This run uses the IHP SG13G2 PDK with a modified .lib file. The gates' delay, capacitance and power values were changed, so the results differ from those of the original IHP SG13G2. The other PDK files (.lef, .gds, wire RC) are unchanged.

`src/rtl/ibex_register_file_mp.sv`:
```
`default_nettype none
// ============================================================================
// Module   : ibex_register_file_mp
// Brief    : Multi-port flip-flop register file with optional write bypass,
//            registered error reporting and a sequential wipe engine.
// Revision : 1.0 - initial release
// ============================================================================
module ibex_register_file_mp #(
   parameter int unsigned          AddrWidth   = 5,
   parameter int unsigned          DataWidth   = 32,
   parameter int unsigned          NumRead     = 2,
   parameter int unsigned          NumWrite    = 1,
   parameter bit                   WriteBypass = 1'b0,
   parameter logic [DataWidth-1:0] WordZeroVal = '0
) (
   input  logic                          clk_i,
   input  logic                          rst_i,
   input  logic [NumRead*5-1:0]          raddr_i,
   output logic [NumRead*DataWidth-1:0]  rdata_o,
   input  logic [NumWrite*5-1:0]         waddr_i,
   input  logic [NumWrite*DataWidth-1:0] wdata_i,
   input  logic [NumWrite-1:0]           we_i,
   input  logic                          wipe_req_i,
   output logic                          wipe_busy_o,
   output logic                          wipe_done_o,
   output logic                          err_o
);

   localparam int unsigned          c_num_words = 2 ** AddrWidth;
   localparam logic [AddrWidth-1:0] c_last_addr = AddrWidth'(c_num_words - 1);

   localparam logic [1:0] c_st_idle = 2'd0;
   localparam logic [1:0] c_st_wipe = 2'd1;
   localparam logic [1:0] c_st_done = 2'd2;

   // Word 0 has no storage; it is synthesised as a constant on every read port.
   logic [DataWidth-1:0] r_mem [1:c_num_words-1];
   logic [1:0]           r_state;
   logic [AddrWidth-1:0] r_cnt;
   logic                 r_err;

   logic                 w_busy;
   logic                 w_err;
   logic [4:0]           w_waddr [NumWrite];
   logic [DataWidth-1:0] w_wdata [NumWrite];
   logic [NumWrite-1:0]  w_in_range;
   logic [NumWrite-1:0]  w_valid;
   logic [NumWrite-1:0]  w_wen;

   assign w_busy = (r_state == c_st_wipe);

   generate
      for (genvar j = 0; j < NumWrite; j++) begin : g_wr
         assign w_waddr[j]    = waddr_i[5*j +: 5];
         assign w_wdata[j]    = wdata_i[DataWidth*j +: DataWidth];
         assign w_in_range[j] = (32'(w_waddr[j]) < c_num_words);
         assign w_valid[j]    = we_i[j] && w_in_range[j] && (w_waddr[j] != 5'd0);
         assign w_wen[j]      = w_valid[j] && !w_busy;
      end
   endgenerate

   generate
      for (genvar k = 0; k < NumRead; k++) begin : g_rd
         logic [4:0]           w_raddr;
         logic [DataWidth-1:0] w_rdata;

         assign w_raddr = raddr_i[5*k +: 5];

         // Out-of-range and zero addresses match no stored word and fall through
         // to WordZeroVal; bypass scans ascending so the highest port wins.
         always_comb begin
            w_rdata = WordZeroVal;
            for (int unsigned w = 1; w < c_num_words; w++) begin
               if (w_raddr == 5'(w)) begin
                  w_rdata = r_mem[AddrWidth'(w)];
               end
            end
            if (WriteBypass && !w_busy) begin
               for (int unsigned j = 0; j < NumWrite; j++) begin
                  if (w_valid[j] && (w_waddr[j] == w_raddr)) begin
                     w_rdata = w_wdata[j];
                  end
               end
            end
         end

         assign rdata_o[DataWidth*k +: DataWidth] = w_rdata;
      end
   endgenerate

   always_comb begin
      w_err = 1'b0;
      if (w_busy) begin
         w_err = |we_i;
      end else begin
         for (int unsigned j = 0; j < NumWrite; j++) begin
            if (we_i[j] && !w_in_range[j]) begin
               w_err = 1'b1;
            end
            for (int unsigned l = j + 1; l < NumWrite; l++) begin
               if (w_valid[j] && w_valid[l] && (w_waddr[j] == w_waddr[l])) begin
                  w_err = 1'b1;
               end
            end
         end
      end
   end

   // Later write ports are visited last, so their non-blocking update wins.
   always_ff @(posedge clk_i) begin
      if (rst_i) begin
         for (int unsigned i = 1; i < c_num_words; i++) begin
            r_mem[AddrWidth'(i)] <= WordZeroVal;
         end
      end else begin
         for (int unsigned i = 1; i < c_num_words; i++) begin
            if (w_busy && (r_cnt == AddrWidth'(i))) begin
               r_mem[AddrWidth'(i)] <= WordZeroVal;
            end else begin
               for (int unsigned j = 0; j < NumWrite; j++) begin
                  if (w_wen[j] && (w_waddr[j] == 5'(i))) begin
                     r_mem[AddrWidth'(i)] <= w_wdata[j];
                  end
               end
            end
         end
      end
   end

   always_ff @(posedge clk_i) begin
      if (rst_i) begin
         r_state <= c_st_idle;
         r_cnt   <= '0;
         r_err   <= 1'b0;
      end else begin
         r_err <= w_err;
         case (r_state)
            c_st_idle: begin
               if (wipe_req_i) begin
                  r_state <= c_st_wipe;
                  r_cnt   <= AddrWidth'(1);
               end
            end
            c_st_wipe: begin
               if (r_cnt == c_last_addr) begin
                  r_state <= c_st_done;
               end else begin
                  r_cnt <= r_cnt + AddrWidth'(1);
               end
            end
            c_st_done: begin
               r_state <= c_st_idle;
            end
            default: begin
               r_state <= c_st_idle;
            end
         endcase
      end
   end

   assign wipe_busy_o = w_busy;
   assign wipe_done_o = (r_state == c_st_done);
   assign err_o       = r_err;

endmodule
`default_nettype wire

```
`config.mk`:
```
export PLATFORM = ihp-sg13g2
export DESIGN_NAME = ibex_register_file_mp
export DESIGN_NICKNAME = d
export VERILOG_FILES = /design/src/rtl/ibex_register_file_mp.sv
export SDC_FILE = /design/constraint.sdc
export NUM_CORES = 2
export LEC_CHECK = 0
export BUFFER_PORTS_ARGS = -buffer_cell sg13g2_buf_2
export CORE_MARGIN = 35
export CORE_UTILIZATION = 50
export DETAILED_ROUTE_END_ITERATION = 12
export LIB_FILES = /design/modified/sg13g2_stdcell_typ_1p20V_25C.lib
export PLACE_DENSITY = 0.68
export SLEW_MARGIN = 0
export SYNTH_ARGS = -nofsm -noshare
export SYNTH_HDL_FRONTEND = slang
export SYNTH_SLANG_ARGS = --single-unit
```
`constraint.sdc`:
```
create_clock -name clk_i -period 6.2 [get_ports clk_i]
set_clock_uncertainty 0.2 [all_clocks]
set_input_delay 1.24 -clock clk_i [delete_from_list [all_inputs] [get_ports clk_i]]
set_output_delay 1.24 -clock clk_i [all_outputs]
set_load 0.005 [all_outputs]
```
`ihp-sg13g2_excerpts/config.mk`:
```
# From ihp-sg13g2/config.mk (excerpt)
# The design's config.mk overrides what is set with ?=.
export DONT_USE_CELLS += \
sg13g2_lgcp_1 \
sg13g2_sighold \
sg13g2_slgcp_1 \
sg13g2_dfrbp_2
export CORE_MARGIN ?= 17.5
export PLACE_DENSITY ?= 0.65
export MIN_ROUTING_LAYER    ?= Metal2
export MAX_ROUTING_LAYER    ?= Metal5
```
`ihp-sg13g2_excerpts/tech.lef`:
```
# From ihp-sg13g2/lef/sg13g2_tech.lef (excerpt)
LAYER Metal2
  TYPE ROUTING ;
  DIRECTION VERTICAL ;
  PITCH 0.48 ;
  WIDTH 0.20 ;
END Metal2
LAYER Metal3
  TYPE ROUTING ;
  DIRECTION HORIZONTAL ;
  PITCH 0.42 ;
  WIDTH 0.20 ;
END Metal3
LAYER Metal4
  TYPE ROUTING ;
  DIRECTION VERTICAL ;
  PITCH 0.48 ;
  WIDTH 0.20 ;
END Metal4
LAYER Metal5
  TYPE ROUTING ;
  DIRECTION HORIZONTAL ;
  PITCH 0.42 ;
  WIDTH 0.20 ;
END Metal5
# From ihp-sg13g2/lef/sg13g2_stdcell.lef (excerpt)
SITE CoreSite
  CLASS CORE ;
  SIZE 0.48 BY 3.78 ;
END CoreSite
```
`ihp-sg13g2_excerpts/setRC.tcl`:
```
# From ihp-sg13g2/setRC.tcl (excerpt)
# Resistance in kohm and capacitance in pF, per um of wire. Final timing uses extracted values instead.
set_layer_rc -layer Metal2 -resistance 2.53519E-03 -capacitance 1.69121E-04
set_layer_rc -layer Metal3 -resistance 1.54329E-03 -capacitance 1.82832E-04
set_layer_rc -layer Metal4 -resistance 6.31424E-04 -capacitance 1.66454E-04
set_layer_rc -layer Metal5 -resistance 6.84051E-04 -capacitance 8.57431E-05
set_wire_rc -signal -resistance 2.07259E-03 -capacitance 1.73072E-04
set_wire_rc -clock -resistance 2.48603E-03 -capacitance 1.44812E-04
```
`ihp-sg13g2_excerpts/modified/cells.lib`:
```
/* Modified .lib (not the original IHP SG13G2 values) */
/* Excerpt of the modified library that the flow read. Cells: for some kinds of gate, the type with
   the most instances after synthesis. It also covers part of the worst setup path after synthesis.
   Some of that path's arcs have their delay table, with only the index points near the path's slews
   and loads. Of an arc's conditions, only those that set its delay on the path are kept. The other
   tables are samples, cut to their first index points. Everything else is left out. */
/* /design/modified/sg13g2_stdcell_typ_1p20V_25C.lib (modified) */
library (sg13g2_stdcell_typ_1p20V_25C) {
  delay_model : table_lookup;
  capacitive_load_unit (1,pf);
  leakage_power_unit : "1pW";
  time_unit : "1ns";
  voltage_unit : "1V";
  nom_voltage : 1.2;
  power_lut_template (POWER_7x7ds1) {
    variable_1 : input_transition_time;
    variable_2 : total_output_net_capacitance;
  }
  lu_table_template (TIMING_DELAY_7x7ds1) {
    variable_1 : input_net_transition;
    variable_2 : total_output_net_capacitance;
  }
  power_lut_template (passive_POWER_7x1ds1) {
    variable_1 : input_transition_time;
  }
  cell (sg13g2_a22oi_1) {
    area : 10.8486;
    cell_leakage_power : 93.0396;
    pin (Y) {
      direction : "output";
      function : "!((A1*A2)+(B1*B2))";
      timing () {
        related_pin : "A1";
        timing_sense : negative_unate;
        timing_type : combinational;
        cell_rise (TIMING_DELAY_7x7ds1) {
          index_1 ("0.0186, 0.0966");
          index_2 ("0.001, 0.0234, 0.039");
          values ( \
            "0.0735424, 0.252348, 0.375008", \
            "0.111558, 0.297644, 0.420811" \
          );
        }
      }
      internal_power () {
        related_pin : "B2";
        rise_power (POWER_7x7ds1) {
          index_1 ("0.0186, 0.0966, 0.174");
          index_2 ("0.001, 0.0234");
          values ( \
            "0.00281697, 0.00308297", \
            "0.0025287, 0.00283682", \
            "0.00258575, 0.00281569" \
          );
        }
      }
    }
    pin (A1) {
      direction : "input";
      capacitance : 0.00282429;
    }
    pin (A2) {
      direction : "input";
      capacitance : 0.00281708;
    }
    pin (B1) {
      direction : "input";
      capacitance : 0.00276446;
    }
    pin (B2) {
      direction : "input";
      capacitance : 0.002744;
    }
  }
  cell (sg13g2_and2_1) {
    area : 9.072;
    cell_leakage_power : 114.216;
    pin (X) {
      direction : "output";
      function : "(A*B)";
      timing () {
        related_pin : "A";
        timing_sense : positive_unate;
        timing_type : combinational;
        cell_rise (TIMING_DELAY_7x7ds1) {
          index_1 ("0.0186, 0.0966");
          index_2 ("0.001, 0.0234, 0.039");
          values ( \
            "0.0755791, 0.153993, 0.203815", \
            "0.112275, 0.191799, 0.241534" \
          );
        }
      }
      internal_power () {
        related_pin : "B";
        rise_power (POWER_7x7ds1) {
          index_1 ("0.0186, 0.0966, 0.174");
          index_2 ("0.001, 0.0234, 0.039");
          values ( \
            "0.00905876, 0.00952533, 0.00952805", \
            "0.00877296, 0.00919062, 0.0093023", \
            "0.0087209, 0.00906905, 0.00910935" \
          );
        }
      }
    }
    pin (A) {
      direction : "input";
      capacitance : 0.00264426;
    }
    pin (B) {
      direction : "input";
      capacitance : 0.00263756;
    }
  }
  cell (sg13g2_buf_2) {
    area : 9.072;
    cell_leakage_power : 116.189;
    pin (X) {
      direction : "output";
      function : "A";
      timing () {
        related_pin : "A";
        timing_sense : positive_unate;
        timing_type : combinational;
        cell_rise (TIMING_DELAY_7x7ds1) {
          index_1 ("0.0186, 0.0966, 0.174");
          index_2 ("0.001, 0.0468, 0.078");
          values ( \
            "0.0510222, 0.114844, 0.15467", \
            "0.0850926, 0.149898, 0.18968", \
            "0.107137, 0.17329, 0.213134" \
          );
        }
      }
    }
    pin (A) {
      direction : "input";
      capacitance : 0.00230495;
    }
  }
  cell (sg13g2_buf_4) {
    area : 14.5152;
    pin (X) {
      direction : "output";
      function : "A";
      timing () {
        related_pin : "A";
        timing_sense : positive_unate;
        timing_type : combinational;
        cell_rise (TIMING_DELAY_7x7ds1) {
          index_1 ("0.0186, 0.0966");
          index_2 ("0.001, 0.0936");
          values ( \
            "0.0644851, 0.13329", \
            "0.102431, 0.172312" \
          );
        }
      }
    }
    pin (A) {
      direction : "input";
      capacitance : 0.00325789;
    }
  }
  cell (sg13g2_dfrbpq_1) {
    area : 48.9888;
    cell_leakage_power : 239.943;
    pin (Q) {
      direction : "output";
      function : "IQ";
      timing () {
        related_pin : "CLK";
        timing_sense : non_unate;
        timing_type : rising_edge;
        cell_rise (TIMING_DELAY_7x7ds1) {
          index_1 ("0.0186, 0.0966, 0.174");
          index_2 ("0.001, 0.0234");
          values ( \
            "0.193827, 0.274729", \
            "0.240415, 0.32203", \
            "0.272244, 0.35371" \
          );
        }
      }
    }
    pin (CLK) {
      direction : "input";
      capacitance : 0.00321283;
      internal_power () {
        rise_power (passive_POWER_7x1ds1) {
          index_1 ("0.0186, 0.0966");
          values ( \
            "0.00972118, 0.00938124" \
          );
        }
      }
    }
    pin (D) {
      direction : "input";
      capacitance : 0.00164676;
    }
    pin (RESET_B) {
      direction : "input";
      capacitance : 0.00590053;
    }
    ff (IQ,IQN) {
      clear : "RESET_B'";
      clocked_on : "CLK";
      next_state : "D";
    }
  }
  cell (sg13g2_inv_1) {
    area : 5.4432;
    cell_leakage_power : 39.062;
    pin (Y) {
      direction : "output";
      function : "!(A)";
      timing () {
        related_pin : "A";
        timing_sense : negative_unate;
        timing_type : combinational;
        cell_rise (TIMING_DELAY_7x7ds1) {
          index_1 ("0.0186, 0.0966");
          index_2 ("0.001, 0.0234, 0.039");
          values ( \
            "0.0197421, 0.081501, 0.123012", \
            "0.0382401, 0.122284, 0.165448" \
          );
        }
      }
    }
    pin (A) {
      direction : "input";
      capacitance : 0.00272408;
    }
  }
  cell (sg13g2_mux2_1) {
    area : 18.144;
    cell_leakage_power : 201.998;
    pin (X) {
      direction : "output";
      function : "(!S*A0)+(S*A1)";
      timing () {
        related_pin : "S";
        timing_sense : negative_unate;
        timing_type : combinational;
        when : "(A0 * !A1)";
        cell_fall (TIMING_DELAY_7x7ds1) {
          index_1 ("0.0186, 0.0966");
          index_2 ("0.001, 0.0234");
          values ( \
            "0.230088, 0.339775", \
            "0.285507, 0.395075" \
          );
        }
      }
    }
    pin (A0) {
      direction : "input";
      capacitance : 0.0035591;
    }
    pin (A1) {
      direction : "input";
      capacitance : 0.0036923;
    }
    pin (S) {
      direction : "input";
      capacitance : 0.0064644;
    }
  }
  cell (sg13g2_mux4_1) {
    area : 38.1024;
    pin (X) {
      direction : "output";
      function : "(A0*(!S0*!S1))+(A1*(S0*!S1))+(A2*(!S0*S1))+(A3*(S0*S1))";
      timing () {
        related_pin : "A0";
        timing_sense : positive_unate;
        timing_type : combinational;
        cell_fall (TIMING_DELAY_7x7ds1) {
          index_1 ("0.0186, 0.0966");
          index_2 ("0.001, 0.0234, 0.039");
          values ( \
            "0.265778, 0.397065, 0.462941", \
            "0.318717, 0.450645, 0.515807" \
          );
        }
      }
    }
    pin (A0) {
      direction : "input";
      capacitance : 0.00356147;
    }
    pin (A1) {
      direction : "input";
      capacitance : 0.00353247;
    }
    pin (A2) {
      direction : "input";
      capacitance : 0.00355974;
    }
    pin (A3) {
      direction : "input";
      capacitance : 0.0036388;
    }
    pin (S0) {
      direction : "input";
      capacitance : 0.0105584;
    }
    pin (S1) {
      direction : "input";
      capacitance : 0.0064231;
    }
  }
  cell (sg13g2_nand2_1) {
    area : 7.2576;
    pin (Y) {
      direction : "output";
      function : "!(A*B)";
      timing () {
        related_pin : "B";
        timing_sense : negative_unate;
        timing_type : combinational;
        cell_rise (TIMING_DELAY_7x7ds1) {
          index_1 ("0.0186, 0.0966");
          index_2 ("0.001, 0.0234, 0.039");
          values ( \
            "0.029127, 0.0992607, 0.14689", \
            "0.0574603, 0.14682, 0.195814" \
          );
        }
      }
    }
    pin (A) {
      direction : "input";
      capacitance : 0.00239532;
    }
    pin (B) {
      direction : "input";
      capacitance : 0.00247184;
    }
  }
  cell (sg13g2_nand4_1) {
    area : 10.8864;
    cell_leakage_power : 49.4488;
    pin (Y) {
      direction : "output";
      function : "!(A*B*C*D)";
      timing () {
        related_pin : "D";
        timing_sense : negative_unate;
        timing_type : combinational;
        cell_fall (TIMING_DELAY_7x7ds1) {
          index_1 ("0.0186, 0.0966, 0.174");
          index_2 ("0.001, 0.0234");
          values ( \
            "0.0912519, 0.286979", \
            "0.119673, 0.318984", \
            "0.13915, 0.34478" \
          );
        }
      }
    }
    pin (A) {
      direction : "input";
      capacitance : 0.00238295;
    }
    pin (B) {
      direction : "input";
      capacitance : 0.00249858;
    }
    pin (C) {
      direction : "input";
      capacitance : 0.00251413;
    }
    pin (D) {
      direction : "input";
      capacitance : 0.00248945;
    }
  }
  cell (sg13g2_nor2_1) {
    area : 7.2576;
    cell_leakage_power : 38.974;
    pin (Y) {
      direction : "output";
      function : "!(A+B)";
      timing () {
        related_pin : "A";
        timing_sense : negative_unate;
        timing_type : combinational;
        cell_rise (TIMING_DELAY_7x7ds1) {
          index_1 ("0.0186, 0.0966");
          index_2 ("0.001, 0.0234");
          values ( \
            "0.050757, 0.20923", \
            "0.0793888, 0.246888" \
          );
        }
      }
    }
    pin (A) {
      direction : "input";
      capacitance : 0.00282783;
    }
    pin (B) {
      direction : "input";
      capacitance : 0.00271473;
    }
  }
  cell (sg13g2_o21ai_1) {
    area : 9.072;
    cell_leakage_power : 62.0536;
    pin (Y) {
      direction : "output";
      function : "!((A1+A2)*B1)";
      timing () {
        related_pin : "A1";
        timing_sense : negative_unate;
        timing_type : combinational;
        cell_rise (TIMING_DELAY_7x7ds1) {
          index_1 ("0.0186, 0.0966");
          index_2 ("0.001, 0.0234, 0.039");
          values ( \
            "0.0715204, 0.239281, 0.354153", \
            "0.102023, 0.273954, 0.389129" \
          );
        }
      }
    }
    pin (A1) {
      direction : "input";
      capacitance : 0.00350641;
    }
    pin (A2) {
      direction : "input";
      capacitance : 0.00347422;
    }
    pin (B1) {
      direction : "input";
      capacitance : 0.00333802;
    }
  }
  cell (sg13g2_or4_1) {
    area : 14.5152;
    cell_leakage_power : 101.769;
    pin (X) {
      direction : "output";
      function : "(A+B+C+D)";
      timing () {
        related_pin : "D";
        timing_sense : positive_unate;
        timing_type : combinational;
        cell_fall (TIMING_DELAY_7x7ds1) {
          index_1 ("0.0186, 0.0966");
          index_2 ("0.001, 0.0234, 0.039");
          values ( \
            "0.136495, 0.220616, 0.261255", \
            "0.161579, 0.246042, 0.286313" \
          );
        }
      }
    }
    pin (A) {
      direction : "input";
      capacitance : 0.00300191;
    }
    pin (B) {
      direction : "input";
      capacitance : 0.00289669;
    }
    pin (C) {
      direction : "input";
      capacitance : 0.00285869;
    }
    pin (D) {
      direction : "input";
      capacitance : 0.00276346;
    }
  }
  cell (sg13g2_tiehi) {
    area : 7.2576;
    cell_leakage_power : 26.1297;
    pin (L_HI) {
      direction : "output";
      function : "1";
    }
  }
}
```
(results with the modified .lib)
# Use of the excerpt's cells after synthesis
[synth_cells_by_type]
columns = ["lib_cell", "n", "area_um2"]
rows = [
  ["a22oi_1", 1374, 14906.0],
  ["dfrbpq_1", 1000, 48988.8],
  ["inv_1", 689, 3750.4],
  ["and2_1", 434, 3937.2],
  ["buf_2", 316, 2866.8],
  ["nand4_1", 201, 2188.2],
  ["buf_4", 193, 2801.4],
  ["nand2_1", 101, 733.0],
  ["mux2_1", 98, 1778.1],
  ["nor2_1", 92, 667.7],
  ["or4_1", 60, 870.9],
  ["o21ai_1", 38, 344.7],
  ["mux4_1", 3, 114.3],
  ["tiehi", 1, 7.3],
  ["types not in the excerpt (23)", 1205, 13813.0],
  ["total", 5805, 97767.8],
]

# Worst setup path after synthesis, arc by arc
# OpenSTA, ideal clock, no wires.
[synth_path_start]
kind = "input to output"
port_arrival_ns = 1.2400
[synth_arcs]
columns = ["lib_cell", "arc", "edges", "in_slew_ns", "fanout", "load_pF", "cell_delay_ns"]
rows = [
  ["buf_2", "A->X", "rise->rise", 0.0000, 3, 0.0078, 0.0524],
  ["buf_4", "A->X", "rise->rise", 0.0250, 10, 0.0310, 0.0899],
  ["buf_4", "A->X", "rise->rise", 0.0435, 10, 0.0445, 0.1090],
  ["mux2_1", "S->X", "rise->fall", 0.0555, 1, 0.0035, 0.2686],
  ["mux4_1", "A0->X", "fall->fall", 0.0618, 1, 0.0024, 0.3032],
  ["nand2_1", "B->Y", "fall->rise", 0.0611, 1, 0.0026, 0.0503],
  ["nand4_1", "D->Y", "rise->fall", 0.0360, 1, 0.0026, 0.1120],
  ["or4_1", "D->X", "fall->fall", 0.0856, 1, 0.0050, 0.1731],
]
[synth_path_end]
t_arrival_ns = 2.3985
t_required_ns = 4.7600
setup_slack_ns = 2.3615

(results with the modified .lib)
==> out/metrics.cfg <==
[status]
outcome = complete, but fails checks
violations = fanout limit

[power]
switching_share_pct = 19.9
pwr-share-clk_pct = 39.9
leakagePower_nw = 2760
peakVddDrop_mv = 4.91
intPower_mw = 11.3
power_density_nw_per_um2 = 126
switchingPower_mw = 2.81
sequentialPowerShare_pct = 55.0
p_comb_share_pct = 5.1

[sta]
tns_ns = 0
hold_viol = 0
worstMarginPinSlew_ns = 2.25
slew_headroom_pct = 10.1
fmax_mhz = 172
final.setup.worst_slack_ns = 0.378
drv_fanout = 1
slew_viol_final = 0
post-route-min-period_ns = 5.82
rsz0062_at_grt = no
finalSetupViolations = 0
post-route-period-util_pct = 93.9

[cts]
h-tree-depth = 5
postCtsSetupRepairBufs = 0
cts_buffers = 174
cts_hold_buf = 0
root_buffer = buf_16
path_clk_slew_ns = 0.02
cts_sinks = 1000
clk_latency_ns = 0.36
cts_tree = built
cts_resized = 0
clk_path_buf_depth = 4

[setup_path]
critPathMaxFanout = 8
r2r_setup_slack_ns = 2.11
end_kind = primary output
cp.required_ns = 4.76
cp.arrival_ns = 4.38
reg2reg_depth = 10
critPathKind = primary input to primary output
startpoint_type = primary input

[min_path]
hp-class = flip-flop to flip-flop
hold_depth = 2

[placed_design]
hpwl_um = 313000
port_buffers = 117
dpl.cell_count = 6973
place.gp.congestion = 0.709
pre_cts_ws_ns = 0.654

[final_layout]
syn_to_final_growth_pct = 14.5
layout.cells.non_filler = 7151
final_cell_mix = 1374 x a22oi_1, 1000 x dfrbpq_1, 1000 x tiehi
final_nets = 7200
final_common_cell = a22oi_1
drive_gt1_share_pct = 5.27
fill_cells = 10300

[grt]
grt_pass1_wl_um = 529000
overflow = 0
grt_pass1_vias = 52500
antenna_found_initial = 0
track_usage_pct = 18.9
grt_max_degree = 17

[die]
start_util_pct = 50.5
nWellTaps = 0
fp.coreArea_um2 = 194000
die_x_um = 512
die_h_um = 512
io-pin-count = 118
die_area_um2 = 262000
row_count = 116

[logic_synthesis]
synth_seq_cells = 1000
avgSynthCellArea_um2 = 16.9
yosysTopAreaCell = dfrbpq_1
yosys_warnings = 2
synth_ff_type = dfrbpq_1
yosysUniqueCellTypes = 37
syn_inst = 5805
yosysSeqAreaShare_pct = 50.1
netlist_area_um2 = 97800
synth_top_area_share_pct = 50.1
synth.area.top_cells = dfrbpq_1 50%, a22oi_1 15%, a21o_1 5.2%

[detailed_routing]
routed_via_density = 8.17
drc = 0
dr.first_iter.drc_count = 9251
ant_nets = 0
drt_pass1_iterations = 6
wl_per_cell_um = 56.3
routed_wl_um = 403000
vias = 58400

[job]
drv_cap = 0

[layout make-up]
type | instances | area (um^2) | share of cell area [%]
clock buffers | 177 | 8030 | 7.17
multi-input cells | 3360 | 36800 | 32.9
repair buffers | 921 | 7070 | 6.31
inverters | 692 | 3800 | 3.39
diodes | 1 | 5.44 | 0.00486
tie cells | 1000 | 7260 | 6.48
flip-flops and latches | 1000 | 49000 | 43.7
[worst max-delay path: stages]
cell,delay (ns)
buf_2,0.10
buf_1,0.16
nand3b_1,0.54
nor2_1,1.26
buf_1,0.47
a22oi_1,0.22
nand4_1,0.10
or4_1,0.17
buf_2,0.10
[through the flow]
| stage | hold slack (ns) | utilization (%) | power [mW] | cell area [um^2] |
|---|---|---|---|---|
| 2_1_floorplan | 0.160 | - | 8.20 | 105000 |
| 3_3_place_gp | 0.175 | 53.6 | 8.47 | 104000 |
| 3_5_place_dp | 0.182 | 53.6 | 8.48 | 104000 |
| 4_1_cts | 0.190 | 57.8 | 14.0 | 112000 |
| 5_1_grt | 0.213 | 57.8 | 14.3 | 112000 |
| 6_report | 0.198 | 57.8 | 14.1 | 112000 |
[registers in the layout (all words and copies together) (netlist names)]
| register | flops |
|---|---|
| r_mem | 992 |
| r_cnt | 5 |
| r_state | 2 |
| err_o | 1 |
[final timing paths]
kind | startpoint | endpoint
setup / recovery | raddr_i[0] | rdata_o[14]
hold / removal | r_mem[0][283] | r_mem[0][283]
setup reg to reg | r_state[0] | r_mem[0][665]
hold reg to reg | r_mem[0][283] | r_mem[0][283]
[synthesized netlist by cell type (35+ instances only)]
cell type,n
a22oi_1,1374
dfrbpq_1,1000
inv_1,689
and2_1,434
a21o_1,397
buf_2,316
buf_1,216
nand4_1,201
buf_4,193
nand2_1,101
mux2_1,98
nor2_1,92
nor3_1,87
nand3_1,71
and4_1,61
or4_1,60
and3_1,52
nand2b_1,50
a221oi_1,49
nor4_1,42
a21oi_1,38
nor2b_1,38
o21ai_1,38
nand3b_1,35
[power by group through the flow]
stage,clock [mW],sequential (mW),combinational [mW]
after floorplan,0,7.81,0.385
after global placement,0,7.83,0.647
after detailed placement,0,7.83,0.650
after CTS,5.55,7.77,0.653
after global routing,5.78,7.77,0.723
final,5.64,7.77,0.714
[logic make-up after synthesis]
group	count (synthesis)	share of synthesized area, %
AOI/OAI and AO/OA	1896	21.8
buffers and inverters	1444	12.3
DFF	1000	50.1
muxes	101	1.94
other	1	0.00742
and+or+nand+nor	1363	13.9
[layer usage]
metal   part of all wire, %  global-route usage [%]  wire, um  vias up
Metal5                  4.6                    1.78     18600        -
Metal2                   35                    38.0    140000    26500
Metal3                   43                    31.1    175000     6932
Metal4                   17                    5.34     69400     1652
Metal1                    -                       -         -    23300
(Power assumes the default switching activity.)
